### src/rtl/gate2_tester.sv
// gate2_tester: sweeps a two-input gate through all four input vectors,
// checks each sampled output against the selected truth table.
module gate2_tester #(
  parameter int unsigned SETTLE = 2
) (
  input  logic       clk,
  input  logic       rst_n,
  input  logic       start,
  input  logic [2:0] gate_sel,
  input  logic       x,
  output logic       a,
  output logic       b,
  output logic       busy,
  output logic       done,
  output logic       pass,
  output logic [2:0] err_cnt,
  output logic [1:0] fail_vec,
  output logic       sel_err
);

  localparam logic [7:0] LP_LAST = 8'(SETTLE - 1);

  typedef enum logic [1:0] {
    S_IDLE,
    S_RUN,
    S_DONE
  } state_t;

  state_t     r_state;
  state_t     w_state_nx;

  logic [2:0] r_sel;
  logic [1:0] r_v;
  logic [7:0] r_cnt;
  logic       r_a;
  logic       r_b;
  logic       r_busy;
  logic       r_done;
  logic       r_pass;
  logic [2:0] r_err;
  logic [1:0] r_fvec;
  logic       r_selerr;

  logic [2:0] w_sel_nx;
  logic [1:0] w_v_nx;
  logic [7:0] w_cnt_nx;
  logic       w_a_nx;
  logic       w_b_nx;
  logic       w_busy_nx;
  logic       w_done_nx;
  logic       w_pass_nx;
  logic [2:0] w_err_nx;
  logic [1:0] w_fvec_nx;
  logic       w_selerr_nx;

  logic       w_legal;
  logic       w_sample;
  logic       w_last;
  logic       w_exp;
  logic       w_miss;
  logic [1:0] w_v_inc;

  assign w_legal  = (gate_sel <= 3'd5);
  assign w_sample = (r_state == S_RUN) && (r_cnt == LP_LAST);
  assign w_last   = (r_v == 2'd3);
  assign w_v_inc  = r_v + 2'd1;
  assign w_miss   = w_sample && (x != w_exp);

  always_comb begin
    w_exp = 1'b0;
    unique case (r_sel)
      3'd0:    w_exp = r_a & r_b;
      3'd1:    w_exp = r_a | r_b;
      3'd2:    w_exp = r_a ^ r_b;
      3'd3:    w_exp = ~(r_a & r_b);
      3'd4:    w_exp = ~(r_a | r_b);
      3'd5:    w_exp = ~(r_a ^ r_b);
      default: w_exp = 1'b0;
    endcase
  end

  always_ff @(posedge clk or negedge rst_n) begin
    if (!rst_n) begin
      r_state <= S_IDLE;
    end else begin
      r_state <= w_state_nx;
    end
  end

  always_comb begin
    w_state_nx = r_state;
    unique case (r_state)
      S_IDLE: begin
        if (start) begin
          w_state_nx = w_legal ? S_RUN : S_DONE;
        end
      end
      S_RUN: begin
        if (w_sample && w_last) begin
          w_state_nx = S_DONE;
        end
      end
      S_DONE:  w_state_nx = S_IDLE;
      default: w_state_nx = S_IDLE;
    endcase
  end

  always_comb begin
    w_sel_nx    = r_sel;
    w_v_nx      = r_v;
    w_cnt_nx    = r_cnt;
    w_a_nx      = r_a;
    w_b_nx      = r_b;
    w_busy_nx   = r_busy;
    w_done_nx   = 1'b0;
    w_pass_nx   = r_pass;
    w_err_nx    = r_err;
    w_fvec_nx   = r_fvec;
    w_selerr_nx = r_selerr;
    unique case (r_state)
      S_IDLE: begin
        w_a_nx = 1'b0;
        w_b_nx = 1'b0;
        if (start) begin
          w_err_nx  = 3'd0;
          w_fvec_nx = 2'd0;
          w_pass_nx = 1'b0;
          if (w_legal) begin
            w_sel_nx    = gate_sel;
            w_v_nx      = 2'd0;
            w_cnt_nx    = 8'd0;
            w_busy_nx   = 1'b1;
            w_selerr_nx = 1'b0;
          end else begin
            w_selerr_nx = 1'b1;
            w_done_nx   = 1'b1;
          end
        end
      end
      S_RUN: begin
        w_cnt_nx = r_cnt + 8'd1;
        if (w_sample) begin
          w_cnt_nx = 8'd0;
          if (w_miss) begin
            w_err_nx = r_err + 3'd1;
            if (r_err == 3'd0) begin
              w_fvec_nx = r_v;
            end
          end
          if (!w_last) begin
            w_v_nx = w_v_inc;
            w_a_nx = w_v_inc[1];
            w_b_nx = w_v_inc[0];
          end else begin
            w_busy_nx = 1'b0;
            w_done_nx = 1'b1;
            w_pass_nx = (r_err == 3'd0) && !w_miss;
          end
        end
      end
      S_DONE: begin
        w_a_nx = 1'b0;
        w_b_nx = 1'b0;
      end
      default: begin
        w_a_nx    = 1'b0;
        w_b_nx    = 1'b0;
        w_busy_nx = 1'b0;
      end
    endcase
  end

  always_ff @(posedge clk or negedge rst_n) begin
    if (!rst_n) begin
      r_sel    <= 3'd0;
      r_v      <= 2'd0;
      r_cnt    <= 8'd0;
      r_a      <= 1'b0;
      r_b      <= 1'b0;
      r_busy   <= 1'b0;
      r_done   <= 1'b0;
      r_pass   <= 1'b0;
      r_err    <= 3'd0;
      r_fvec   <= 2'd0;
      r_selerr <= 1'b0;
    end else begin
      r_sel    <= w_sel_nx;
      r_v      <= w_v_nx;
      r_cnt    <= w_cnt_nx;
      r_a      <= w_a_nx;
      r_b      <= w_b_nx;
      r_busy   <= w_busy_nx;
      r_done   <= w_done_nx;
      r_pass   <= w_pass_nx;
      r_err    <= w_err_nx;
      r_fvec   <= w_fvec_nx;
      r_selerr <= w_selerr_nx;
    end
  end

  assign a        = r_a;
  assign b        = r_b;
  assign busy     = r_busy;
  assign done     = r_done;
  assign pass     = r_pass;
  assign err_cnt  = r_err;
  assign fail_vec = r_fvec;
  assign sel_err  = r_selerr;

endmodule
### config.mk
export PLATFORM = asap7
export DESIGN_NAME = gate2_tester
export DESIGN_NICKNAME = d
export VERILOG_FILES = /design/src/rtl/gate2_tester.sv
export SDC_FILE = /design/constraint.sdc
export NUM_CORES = 1
export LEC_CHECK = 0
export BUFFER_PORTS_ARGS = -buffer_cell BUFx3_ASAP7_75t_R
export CORE_ASPECT_RATIO = 0.8
export CORE_UTILIZATION = 35
export CORNER = WC
export CTS_CLUSTER_DIAMETER = 10
export DETAILED_ROUTE_END_ITERATION = 12
export PLACE_DENSITY = 0.56
export SYNTH_ARGS = -nofsm -noshare
export SYNTH_HDL_FRONTEND = slang
export SYNTH_SLANG_ARGS = --single-unit
export TNS_END_PERCENT = 5
### constraint.sdc
# times in ps, capacitances in fF
create_clock -name clk -period 860 [get_ports clk]
set_input_delay 0 -clock clk [delete_from_list [all_inputs] [get_ports clk]]
set_output_delay 0 -clock clk [all_outputs]
set_load 5 [all_outputs]
* Word-level counts from Yosys, hierarchy flattened *
Index checks and enable logic that the tools add are counted.

storage, ports and cells
  flip-flop bits (word level) = 26
  input port bits = 7
  output and inout bits = 11

operators by class
  $add $sub $neg = 3
  $lt $le $gt $ge = 1
  equality and inequality tests = 18
  multiplexer cells = 43
  bitwise operators = 7
  reductions and logical operators = 19

operator list
  cell                                                  number
  two-way mux 8 bit                                     3
  two-way mux 2 bit                                     11
  two-way mux 1 bit                                     17
  one-hot mux 8 bit (2 select lines)                    1
  AND reduction 5 bit                                   3
  != test 2 bit (second input constant)                 6
  one-hot mux 2 bit (2 select lines)                    3
  two-way mux 3 bit                                     3
  adder 8 x 1 -> 8 bit (second input constant)          1
  equality test 8 x 1 -> 1 bit (second input constant)  1
  AND reduction 4 bit                                   2
  equality test 3 x 2 -> 1 bit (second input constant)  2
  equality test 3 bit (second input constant)           2
  logical NOT 3 bit                                     2
  one-hot mux 1 bit (6 select lines)                    1
  one-hot mux 3 bit (2 select lines)                    1
  AND reduction 2 bit                                   3
  AND reduction 3 bit                                   2
  equality test 2 bit (second input constant)           2
  logical AND 1 bit                                     4
  != test 2 x 1 -> 1 bit (second input constant)        2
  NOT 1 bit                                             4
  one-hot mux 1 bit (2 select lines)                    2
  adder 3 x 1 -> 3 bit (second input constant)          1
  other kinds (12)                                      12

* Longest topological paths before layout *
Gate-level depths: netlist (run 1).

  depth after elaboration = 10
  gate-level depth with buffers = 9
  mapped depth without buffers = 7

* Worst setup path after synthesis (run 1) *
Ideal clock, no wire load.

  path kind = reg-to-reg
  from = register r_state[0]
  to = register r_cnt[7]
  data arrival time = 470.7 ps
  required time = 826.2 ps
  setup slack = 355.5 ps
  stages on the path, launching flop included = 8
  buffers on the path = 0
  cells stage by stage = DFFASRHQNx1 INVx3 AOI21x1 OR4x2 OR4x2 OR3x1 XOR2x2 AND2x4

on the way
  cells in the longest elaborated chain, start to end = 4

RTL lines
  what                                RTL line  source
  start: declaration                  29        state_t r_state;
  start signal: assignment            86        r_state <= w_state_nx;
  equality test 2 x 1 -> 1 bit        64, 120
  logical AND 1 bit                   64        assign w_sample = (r_state == S_RUN) && (r_cnt == LP_LAST);
  two-way mux 8 bit                   142       if (w_sample) begin
  one-hot mux 8 bit (2 select lines)  120       unique case (r_state)
  end signal: assignment              189       r_cnt <= w_cnt_nx;
  end: declaration                    34        logic [7:0] r_cnt;

Parallel ways exist; a longest one is shown, timed or not.
A chain may end at the register's enable or synchronous reset.

* Worst setup path after layout (run 1) *
Same ends and word-level chain as after synthesis.

==> metrics, run 1 <==
drt total wl=392 um; fraction of layout instances using a drive strength above 1=0.3166; achievable frequency=1872 MHz; area share of xor/xnor cells in the synthesized design=0.02300; R2R setup slack=326 ps; endpoint required time on the critical path=909 ps; register clock-pin slew on the reported worst setup and hold paths=63 ps; sort of element at the end of the critical path=flop; sequential element share of the synthesized area=0.4574; Total Nets Final=208; leading post-synthesis cells by cell area=DFFASRHQNx1 46%, NAND2x1 4.5%, INVx1 4.3%; leakage dissipation=251.0 nW; global-route wire length before repair=644 um; cell count after synthesis=151; Vias=1528; fraction of the mapped netlist area in simple logic gates=0.2456; maximum fanout encountered on the critical timing path=7; most frequent cells in the layout=26 x DFFASRHQNx1, 26 x TIEHIx1, 21 x INVx1; hold-critical path endpoint=pass$_DFFE_PN0P_; per-cell via count in the routed design=6.137; power density over the cells=4604 mW/mm^2; final count of negative-setup-slack endpoints=0; worst stage delay on the critical path=145 ps; std cell rows=25; cell depth of the worst flop-to-flop path=7; combined global-route utilization of all metal layers=0.05221; clock latency on the worst-skew pair=74 ps; number of I/O port buffers=17; Period Utilization, post-route=0.6211; Horiz. Die Dim=10.77 um; fraction of M3 tracks used by global routing=0.1018; number of pins with negative max-slew slack in the final report=0; area of the mapped netlist=21.55 sq um; TritonCTS buffer count=3; area post-placement=24.80 sq um; final total negative setup slack=0 ps; Wirelength per Cell=1.574 um; unrepaired setup endpoints after global routing=no; Yosys warnings=1; number of hold violations in the final report=0; global placer's final weighted congestion=0.5320; top-level port count=18; number of buffers added for setup after CTS=0; worst path bufs/invs=1; H-tree depth reported by CTS=1; Least-Margin Pin Slew=176.8 ps; maximum number of pins on one net before global-route repair=27; cell-by-cell trace of the critical path=INVx3 > AOI21x1 > OR4x2 > OR4x2 > OR3x1 > XOR2x2 > AND2x4; worst vdd rail ir drop=1.049 mV; library cell with the largest summed area after synthesis=DFFASRHQNx1; max-cap viol count=0; number of global-route vias before repair=1424; remaining antenna violation count after routing=0; fraction of post-synthesis cell area in the top cell type by area=0.4574; worst hold path startpoint=x; Post-synth ARST share=1.000; Setup Skew=7.390 ps; synthesis-to-layout area growth=20.16%; M2 track demand over resource=0.1221; number of register bits inferred by synthesis=26; global routing's busiest layer=M2; combinational family with the most area after synthesis=simple AND/OR/NAND/NOR gates; post-route DRC violation count=0; Post-Layout Inst Area=25.89 sq um; result of the run=finished, final reports clean; effective utilization at floorplan=0.3672; clock tree from TritonCTS=built; Startpoint Class=flop; antenna cells=0; crit path time final=534.2 ps; adder and majority cell fraction of the synthesized area=0; Clk Tree Root Cell=BUFx2; Max transition margin=0.4474; initial drt markers=83; dominant cell type by count on the critical path=OR4x2; Die Y=9.018 um; fraction of the mapped netlist area in compound gates=0.1894; number of clock sinks=26; Cell variety after synth=37; Hold Crit Depth=5; total global routing overflow=0; number of detailed-route iterations in the first pass=3; Core ar.=58.68 sq um; arrival time of data at the critical path endpoint=583 ps; GRT M4 Usage=0.01838; crit path kind=reg -> reg; Hold WC Path Type=in -> reg; total half-perimeter wirelength after legalization and detailed placement=299.3 um; reg2reg end=r_cnt[7]$_DFFE_PN0P_; family of cells with the greatest summed delay on the critical path=simple AND/OR/NAND/NOR gates; most frequently used flop master after synthesis=DFFASRHQNx1; Die Footprint=97.14 sq um; cell with the biggest individual delay on the critical path=DFFASRHQNx1; average cell area after synthesis=0.1427 sq um; launching point of the worst reg2reg path=r_state[0]$_DFFE_PN0P_; number of buffers on the longest clock path=2
[area by class of cell]
type	count	area, sq um
inverter	22	0.9914
timing repair buffer	29	2.362
multi-input combinational	93	9.871
tie	26	1.137
tap	50	1.458
sequential	26	9.856
fill	304	32.79
clock buffer	3	0.2187
[worst max path at each step]
stage	startpoint	endpoint	slack (ps)	cells after the start
after floorplan	r_state[0]$_DFFE_PN0P_	r_cnt[7]$_DFFE_PN0P_	355	7
after global placement	r_state[0]$_DFFE_PN0P_	r_cnt[7]$_DFFE_PN0P_	347	7
after detailed placement	r_state[0]$_DFFE_PN0P_	r_cnt[7]$_DFFE_PN0P_	337	7
after CTS	r_state[0]$_DFFE_PN0P_	r_cnt[7]$_DFFE_PN0P_	327	7
after global routing	r_state[0]$_DFFE_PN0P_	r_cnt[7]$_DFFE_PN0P_	317	7
final	r_state[0]$_DFFE_PN0P_	r_cnt[7]$_DFFE_PN0P_	326	7
[state kept, by name, summed over array words and instances, names as in the netlist]
signal / count
r_v: 2
done: 1
busy: 1
r_sel: 3
r_cnt: 8
pass: 1
r_state: 2
err_cnt: 3
a: 1
b: 1
sel_err: 1
fail_vec: 2
[power breakdown]
group / internal, W / total, W / switching (W)
combinational: 0.0000307 / 0.0000566 / 0.0000257
sequential: 0.0000407 / 0.0000521 / 0.0000113
clock: 0.00000284 / 0.0000106 / 0.00000772
[layer usage]
layer	share of wire	wire (um)	vias up
M2	0.42	166	854
M7	0	0	-
M5	0.023	9	0
M3	0.47	184	78
M4	0.082	32	15
M1	-	-	581
M6	0	0	0
[kinds of logic after synthesis]
| kind of cell | count (synthesis) |
|---|---|
| other cells | 1 |
| simple gates | 55 |
| compound gates | 35 |
| flops | 26 |
| buf+inv | 31 |
| xor+xnor | 3 |
[per-stage QoR]
step	std cells	hold WS (ps)	power (W)	setup WS [ps]	util
after floorplan	176	-28.25	0.00009770	355.5	-
after global placement	234	22.10	0.0001072	346.6	0.4226
after detailed placement	234	21.79	0.0001079	337.1	0.4226
after CTS	249	2.447	0.0001200	327.2	0.4412
after global routing	249	4.898	0.0001239	316.9	0.4412
final	249	3.222	0.0001192	325.8	0.4412
[what timing repair did]
action / 4_1_cts / 5_1_grt
hold endpoints to repair: 34 / 0
gates resized for setup: 0 / 0
hold buffers: 12 / 0
[cells in the mapped netlist, types with 2 or more instances]
cell type,count
AND2x2,6
NOR2x1,3
OR2x2,5
OR2x4,2
AOI21x1,3
OA21x2,7
AND5x1,2
AOI22x1,2
DFFASRHQNx1,26
AO21x1,10
AND3x1,10
OR3x1,7
AO32x1,5
NOR3x1,2
AND4x1,2
BUFx2,6
NAND2x1,11
OR4x2,2
INVx1,21
AOI211x1,2
[tightest hold or removal path, stage by stage]
cell and delay, ps:
BUFx3 23, XOR2x1 21, NAND2x1 14, AND3x1 24, AO21x1 28
(Power assumes the default switching activity.)
==> run 2: changes to the inputs <==
PLACE_DENSITY = 0.58   (was 0.56)
clock period = 485 ps   (was 860 ps; I/O delays follow)
==> metrics, run 2 (same netlist as run 1, synthesis figures left out) <==
number of clock sinks=26 (unchanged); cell-by-cell trace of the critical path=XNOR2x2 > OA222x2 > OAI22x1 > XOR2x1 > AND2x4 > BUFx2 > AOI21x1 > AO32x1 (was INVx3 > AOI21x1 > OR4x2 > OR4x2 > OR3x1 > XOR2x2 > AND2x4); Die Footprint=97.14 sq um (unchanged); post-route DRC violation count=0 (unchanged); crit path kind=reg -> reg (unchanged); number of placed instances, taps included=243 (was 234); Setup Skew=10.33 ps (was 7.390 ps); arrival time of data at the critical path endpoint=521 ps (was 583 ps); maximum number of pins on one net before global-route repair=27 (unchanged); cell depth of the worst flop-to-flop path=8 (was 7); Hold WC Path Type=in -> reg (unchanged); number of I/O port buffers=17 (unchanged); Horiz. Die Dim=10.77 um (unchanged); total half-perimeter wirelength after legalization and detailed placement=302.2 um (was 299.3 um); effective utilization at floorplan=0.3672 (unchanged); top-level port count=18 (unchanged); launching instance or port of the critical path=a$_DFFE_PN0P_ (was r_state[0]$_DFFE_PN0P_); Post-Layout Inst Area=27.05 sq um (was 25.89 sq um); std cell rows=25 (unchanged); remaining antenna violation count after routing=0 (unchanged); unrepaired setup endpoints after global routing=no (unchanged); Design Power=0.0002180 W (was 0.0001192 W); Vias=1544 (was 1528); maximum fanout encountered on the critical timing path=6 (was 7); number of global-route vias before repair=1486 (was 1424); crit path capture=fail_vec[0]$_DFFE_PN0P_ (was r_cnt[7]$_DFFE_PN0P_); worst vdd rail ir drop=1.734 mV (was 1.049 mV); most frequent cells in the layout=29 x BUFx2, 26 x DFFASRHQNx1, 26 x TIEHIx1 (was 26 x DFFASRHQNx1, 26 x TIEHIx1, 21 x INVx1); Worst Setup Slack, final=14.08 ps (was 325.8 ps); worst stage delay on the critical path=129 ps (was 145 ps); launching point of the worst reg2reg path=a$_DFFE_PN0P_ (was r_state[0]$_DFFE_PN0P_); global-route wire length before repair=666 um (was 644 um); Clk Tree Root Cell=BUFx2 (unchanged); endpoint required time on the critical path=535 ps (was 909 ps); Max transition margin=0.4399 (was 0.4474); Largest Register=r_cnt (unchanged); most frequent standard cell in the layout excluding fill and tap cells=BUFx2; Hold Crit Depth=4 (was 5); per-cell via count in the routed design=5.848 (was 6.137); synthesis-to-layout area growth=25.51% (was 20.16%); Core ar.=58.68 sq um (unchanged); initial drt markers=17 (was 83); TritonCTS buffer count=3 (unchanged); Die Y=9.018 um (unchanged); antenna cells=0 (unchanged); number of hold violations in the final report=0 (unchanged); fin util=0.4609 (was 0.4412); drt total wl=409 um (was 392 um); cell with the biggest individual delay on the critical path=DFFASRHQNx1 (unchanged); number of buffers on the longest clock path=2 (unchanged); Startpoint Class=flop (unchanged); leakage dissipation=277.7 nW (was 251.0 nW); combined global-route utilization of all metal layers=0.05404 (was 0.05221); clock latency on the worst-skew pair=78 ps (was 74 ps); H-tree depth reported by CTS=1 (unchanged); reg2reg end=fail_vec[0]$_DFFE_PN0P_ (was r_cnt[7]$_DFFE_PN0P_); fraction of layout instances using a drive strength above 1=0.3645 (was 0.3166); sort of element at the end of the critical path=flop (unchanged); crit path time final=470.9 ps (was 534.2 ps); max reg flops=8 (unchanged); result of the run=finished, final reports clean (unchanged); R2R setup slack=14 ps (was 326 ps); number of detailed-route iterations in the first pass=4 (was 3); max-cap viol count=0 (unchanged); achievable frequency=2124 MHz (was 1872 MHz); power density over the cells=8061 mW/mm^2 (was 4604 mW/mm^2); total global routing overflow=0 (unchanged); Period Utilization, post-route=0.9710 (was 0.6211); final count of negative-setup-slack endpoints=0 (unchanged); Least-Margin Pin Slew=179.2 ps (was 176.8 ps); Total Nets Final=222 (was 208); Non-Filler Instances=264 (was 249); Wirelength per Cell=1.549 um (was 1.574 um); area post-placement=25.46 sq um (was 24.80 sq um); clock tree from TritonCTS=built (unchanged); register clock-pin slew on the reported worst setup and hold paths=73 ps (was 63 ps); pre-CTS setup slack=8.481 ps (was 337.1 ps); global placer's final weighted congestion=0.5155 (was 0.5320); number of pins with negative max-slew slack in the final report=0 (unchanged)
-- run 2: changes by cell type in the layout (fill, tap and decap cells not counted) --
cell and delta:
BUFx2 +14, AND2x2 -1, AND2x4 +1, INVx3 +1
-- run 2: critical path, delay by kind of cell, from the launching register on --
kind                      cells  cell delay, ps
DFF                           1             129
AOI/OAI and AO/OA             4             134
buffers and inverters         1              38
and+or+nand+nor               1              41
xor gates and xnor gates      2             101
-- run 2: worst min path at each step --
stage           startpoint                endpoint  slack (ps)
2_1_floorplan        rst_n           a$_DFFE_PN0P_         -28
3_3_place_gp         rst_n  err_cnt[2]$_DFFE_PN0P_          22
6_report       gate_sel[1]          done$_DFF_PN0_           5
5_1_grt        gate_sel[1]          done$_DFF_PN0_         0.3
4_1_cts        gate_sel[1]          done$_DFF_PN0_           3
3_5_place_dp         rst_n  err_cnt[2]$_DFFE_PN0P_          23
-- run 2: timing repair --
item	CTS	global route
pin swaps	0	2
hold buffers	14	0
cloned	0	0
setup buffers	1	2
endpoints found under the setup margin	1	2
endpoints found under the hold margin	36	0
resized for setup	1	0
-- run 2: where the power goes --
part	total, W	leakage (nW)	switching (W)	internal [W]
combinational	0.000106	213	0.0000484	0.0000572
sequential	0.0000911	60.9	0.0000188	0.0000722
clock	0.0000212	3.89	0.0000154	0.00000579
total	0.000218	278	0.0000826	0.000135
-- run 2: cell type report --
type,instances,area (sq um)
Clock inverter,1,0.07290
Fill cell,295,31.64
Sequential cell,26,9.856
Tie cell,26,1.137
Inverter,22,0.9914
Timing Repair Buffer,43,3.383
Clock buffer,3,0.2187
Multi-Input combinational cell,93,9.929
Tap cell,50,1.458
-- run 2: routing by layer --
layer  wire [um]  global-route usage
M2           167              0.1269
M3           203              0.1065
M4            27             0.01795
M5            11             0.01130
M6             0                   0
M7             0                   0
-- run 2: metrics by stage --
stage,setup TNS (ps),hold WS [ps]
after floorplan,-17.21,-28.25
after global placement,0,22.27
after detailed placement,0,23.13
after CTS,0,3.102
after global routing,0,0.2633
final,0,4.647
==> run 3: changes to the inputs <==
ABC_AREA = 1   (was unset)
==> metrics, run 3 <==
top-level port count=18 (unchanged); maximum fanout encountered on the critical timing path=7 (was 6); number of clock sinks=26 (unchanged); average cell area after synthesis=0.1329 sq um (was 0.1427 sq um); effective utilization at floorplan=0.3593 (was 0.3672); sequential element share of the synthesized area=0.4075 (was 0.4574); adder and majority cell fraction of the synthesized area=0 (unchanged); fin util=0.4327 (was 0.4609); cell count after synthesis=182 (was 151); leading post-synthesis cells by cell area=DFFASRHQNx1 41%, NAND2x1 7.6%, OAI21x1 6.8% (was DFFASRHQNx1 46%, NAND2x1 4.5%, INVx1 4.3%); leakage dissipation=280.6 nW (was 277.7 nW); crit path time final=437.4 ps (was 470.9 ps); area share of xor/xnor cells in the synthesized design=0.01989 (was 0.02300); library cell with the largest summed area after synthesis=DFFASRHQNx1 (unchanged); drt total wl=400 um (was 409 um); H-tree depth reported by CTS=1 (unchanged); combinational family with the most area after synthesis=simple AND/OR/NAND/NOR gates (unchanged); combined global-route utilization of all metal layers=0.04915 (was 0.05404); maximum number of pins on one net before global-route repair=27 (unchanged); CTS Hold Buffers Added=14 (unchanged); power density over the cells=9335 mW/mm^2 (was 8061 mW/mm^2); most frequent standard cell in the layout excluding fill and tap cells=INVx1 (was BUFx2); fraction of post-synthesis cell area in the top cell type by area=0.4075 (was 0.4574); pre-CTS setup slack=61.13 ps (was 8.481 ps); clock tree from TritonCTS=built (unchanged); Largest Register=r_cnt (unchanged); fraction of the mapped netlist area in simple logic gates=0.2700 (was 0.2456); Yosys warnings=1 (unchanged); global-route wire length before repair=676 um (was 666 um); endpoint required time on the critical path=537 ps (was 535 ps); number of pins with negative max-slew slack in the final report=0 (unchanged); top-count cell post-synth=INVx1 (was DFFASRHQNx1); crit path kind=reg -> reg (unchanged); antenna cells=0 (unchanged); final count of negative-setup-slack endpoints=0 (unchanged); max-cap viol count=0 (unchanged); worst vdd rail ir drop=2.292 mV (was 1.734 mV); Horiz. Die Dim=11.29 um (was 10.77 um); most frequent cells in the layout=27 x INVx1, 26 x DFFASRHQNx1, 26 x TIEHIx1 (was 29 x BUFx2, 26 x DFFASRHQNx1, 26 x TIEHIx1); Post-synth ARST share=1.000 (unchanged); arrival time of data at the critical path endpoint=489 ps (was 521 ps); Total Nets Final=245 (was 222); Vias=1658 (was 1544); remaining antenna violation count after routing=0 (unchanged); Max transition margin=0.4569 (was 0.4399); Period Utilization, post-route=0.9019 (was 0.9710); Cell variety after synth=32 (was 37); area of the mapped netlist=24.19 sq um (was 21.55 sq um); std cell rows=27 (was 25); clock latency on the worst-skew pair=78 ps (about the same); number of register bits inferred by synthesis=26 (unchanged); Hold Crit Depth=4 (unchanged); Die Footprint=106.6 sq um (was 97.14 sq um); Startpoint Class=flop (unchanged); total global routing overflow=0 (unchanged); number of buffers on the longest clock path=2 (unchanged); global placer's final weighted congestion=0.5457 (was 0.5155); number of buffers added for setup after CTS=0 (was 1); total half-perimeter wirelength after legalization and detailed placement=310.6 um (was 302.2 um); TritonCTS buffer count=3 (unchanged); Hold WC Path Type=in -> reg (unchanged); Wirelength per Cell=1.375 um (was 1.549 um); post-route DRC violation count=0 (unchanged); per-cell via count in the routed design=5.698 (was 5.848); Die Y=9.435 um (was 9.018 um); synthesis-to-layout area growth=20.43% (was 25.51%); Clk Tree Root Cell=BUFx2 (unchanged); register clock-pin slew on the reported worst setup and hold paths=72 ps (was 73 ps); number of global-route vias before repair=1496 (was 1486); final total negative setup slack=0 ps (unchanged); initial drt markers=16 (was 17); PostCTS Resize Cnt=0 (was 1); cell depth of the worst flop-to-flop path=8 (unchanged); number of hold violations in the final report=0 (unchanged); Core ar.=67.32 sq um (was 58.68 sq um); fraction of the mapped netlist area in compound gates=0.2031 (was 0.1894); max reg flops=8 (unchanged); result of the run=finished, final reports clean (unchanged); sort of element at the end of the critical path=flop (unchanged); fraction of layout instances using a drive strength above 1=0.2869 (was 0.3645); Worst Setup Slack, final=47.59 ps (was 14.08 ps); leading cell types by count after synthesis=27 x INVx1, 26 x DFFASRHQNx1, 21 x NAND2x1 (was 26 x DFFASRHQNx1, 21 x INVx1, 11 x NAND2x1); unrepaired setup endpoints after global routing=no (unchanged); most frequently used flop master after synthesis=DFFASRHQNx1 (unchanged); Least-Margin Pin Slew=173.8 ps (was 179.2 ps); Setup Skew=9.544 ps (was 10.33 ps); achievable frequency=2286 MHz (was 2124 MHz); number of detailed-route iterations in the first pass=2 (was 4); number of I/O port buffers=17 (unchanged)
## run 3: cell count changes after synthesis, sizes merged, moves of 3 or more
cell / before / now
NAND2: 12 / 22
OR2: 7 / 0
AND3: 10 / 6
OR3: 7 / 3
AOI21: 3 / 6
NOR2: 3 / 21
INV: 22 / 35
OAI21: 1 / 14
## run 3: routing by layer
| metal | global-route usage | vias to the layer above | routed length [um] |
|---|---|---|---|
| M7 | 0 | - | 0 |
| M6 | 0 | 0 | 0 |
| M5 | 0.005625 | 0 | 4 |
| M4 | 0.01921 | 9 | 33 |
| M3 | 0.08951 | 59 | 178 |
| M2 | 0.1255 | 924 | 184 |
| M1 | - | 666 | - |
## run 3: final timing paths
kind | start | endpoint | slack (ps)
setup / recovery | r_sel[2]$_DFFE_PN0P_ | err_cnt[0]$_DFFE_PN0P_ | 48
hold / removal | start | done$_DFF_PN0_ | 7
setup reg to reg | r_sel[2]$_DFFE_PN0P_ | err_cnt[0]$_DFFE_PN0P_ | 48
hold reg to reg | fail_vec[0]$_DFFE_PN0P_ | fail_vec[0]$_DFFE_PN0P_ | 92
max in group asynchronous | rst_n | b$_DFFE_PN0P_ | 430
min in group asynchronous | rst_n | r_cnt[2]$_DFFE_PN0P_ | 9
## run 3: cell families (layout without fill, tap and decap cells)
family,after synthesis,after routing
XOR/XNOR,3,3
AND/OR/NAND/NOR,65,65
other,1,26
buffers and inverters,42,72
AO/OA/AOI/OAI,45,45
flip-flops,26,26
## run 3: through the flow
stage          cells  hold WS [ps]  total power [W]  instance area [sq um]
2_1_floorplan    207        -28.25        0.0002251                  25.28
3_3_place_gp     273         24.00        0.0002485                  27.82
3_5_place_dp     273         23.85        0.0002484                  27.82
4_1_cts          291         2.546        0.0002738                  29.13
5_1_grt          291         6.469        0.0002842                  29.13
6_report         291         6.710        0.0002719                  29.13
## run 3: report_power, final
group / total, W / switching, W / internal [W]
clock: 0.0000211 / 0.0000153 / 0.00000580
sequential: 0.0000855 / 0.0000213 / 0.0000641
combinational: 0.000165 / 0.0000974 / 0.0000678
total: 0.000272 / 0.000134 / 0.000138
## run 3: area by class of cell
type / count / area [sq um]
multi-input cells: 113 / 11.93
clock inverters: 1 / 0.07290
inverters: 35 / 1.691
flip-flops and latches: 26 / 9.856
repair buffers: 33 / 2.654
clock buffers: 3 / 0.2187
fillers: 372 / 38.19
well taps: 54 / 1.575
tie cells: 26 / 1.137
## run 3: worst max-delay path: stages (launching register included)
cell         delay [ps]
DFFASRHQNx1         162
INVx2                34
NAND2x1              21
AOI21x1              22
NOR2x1               32
NAND3x1              26
AOI21x1              19
OAI21x1              46
OA21x2               49
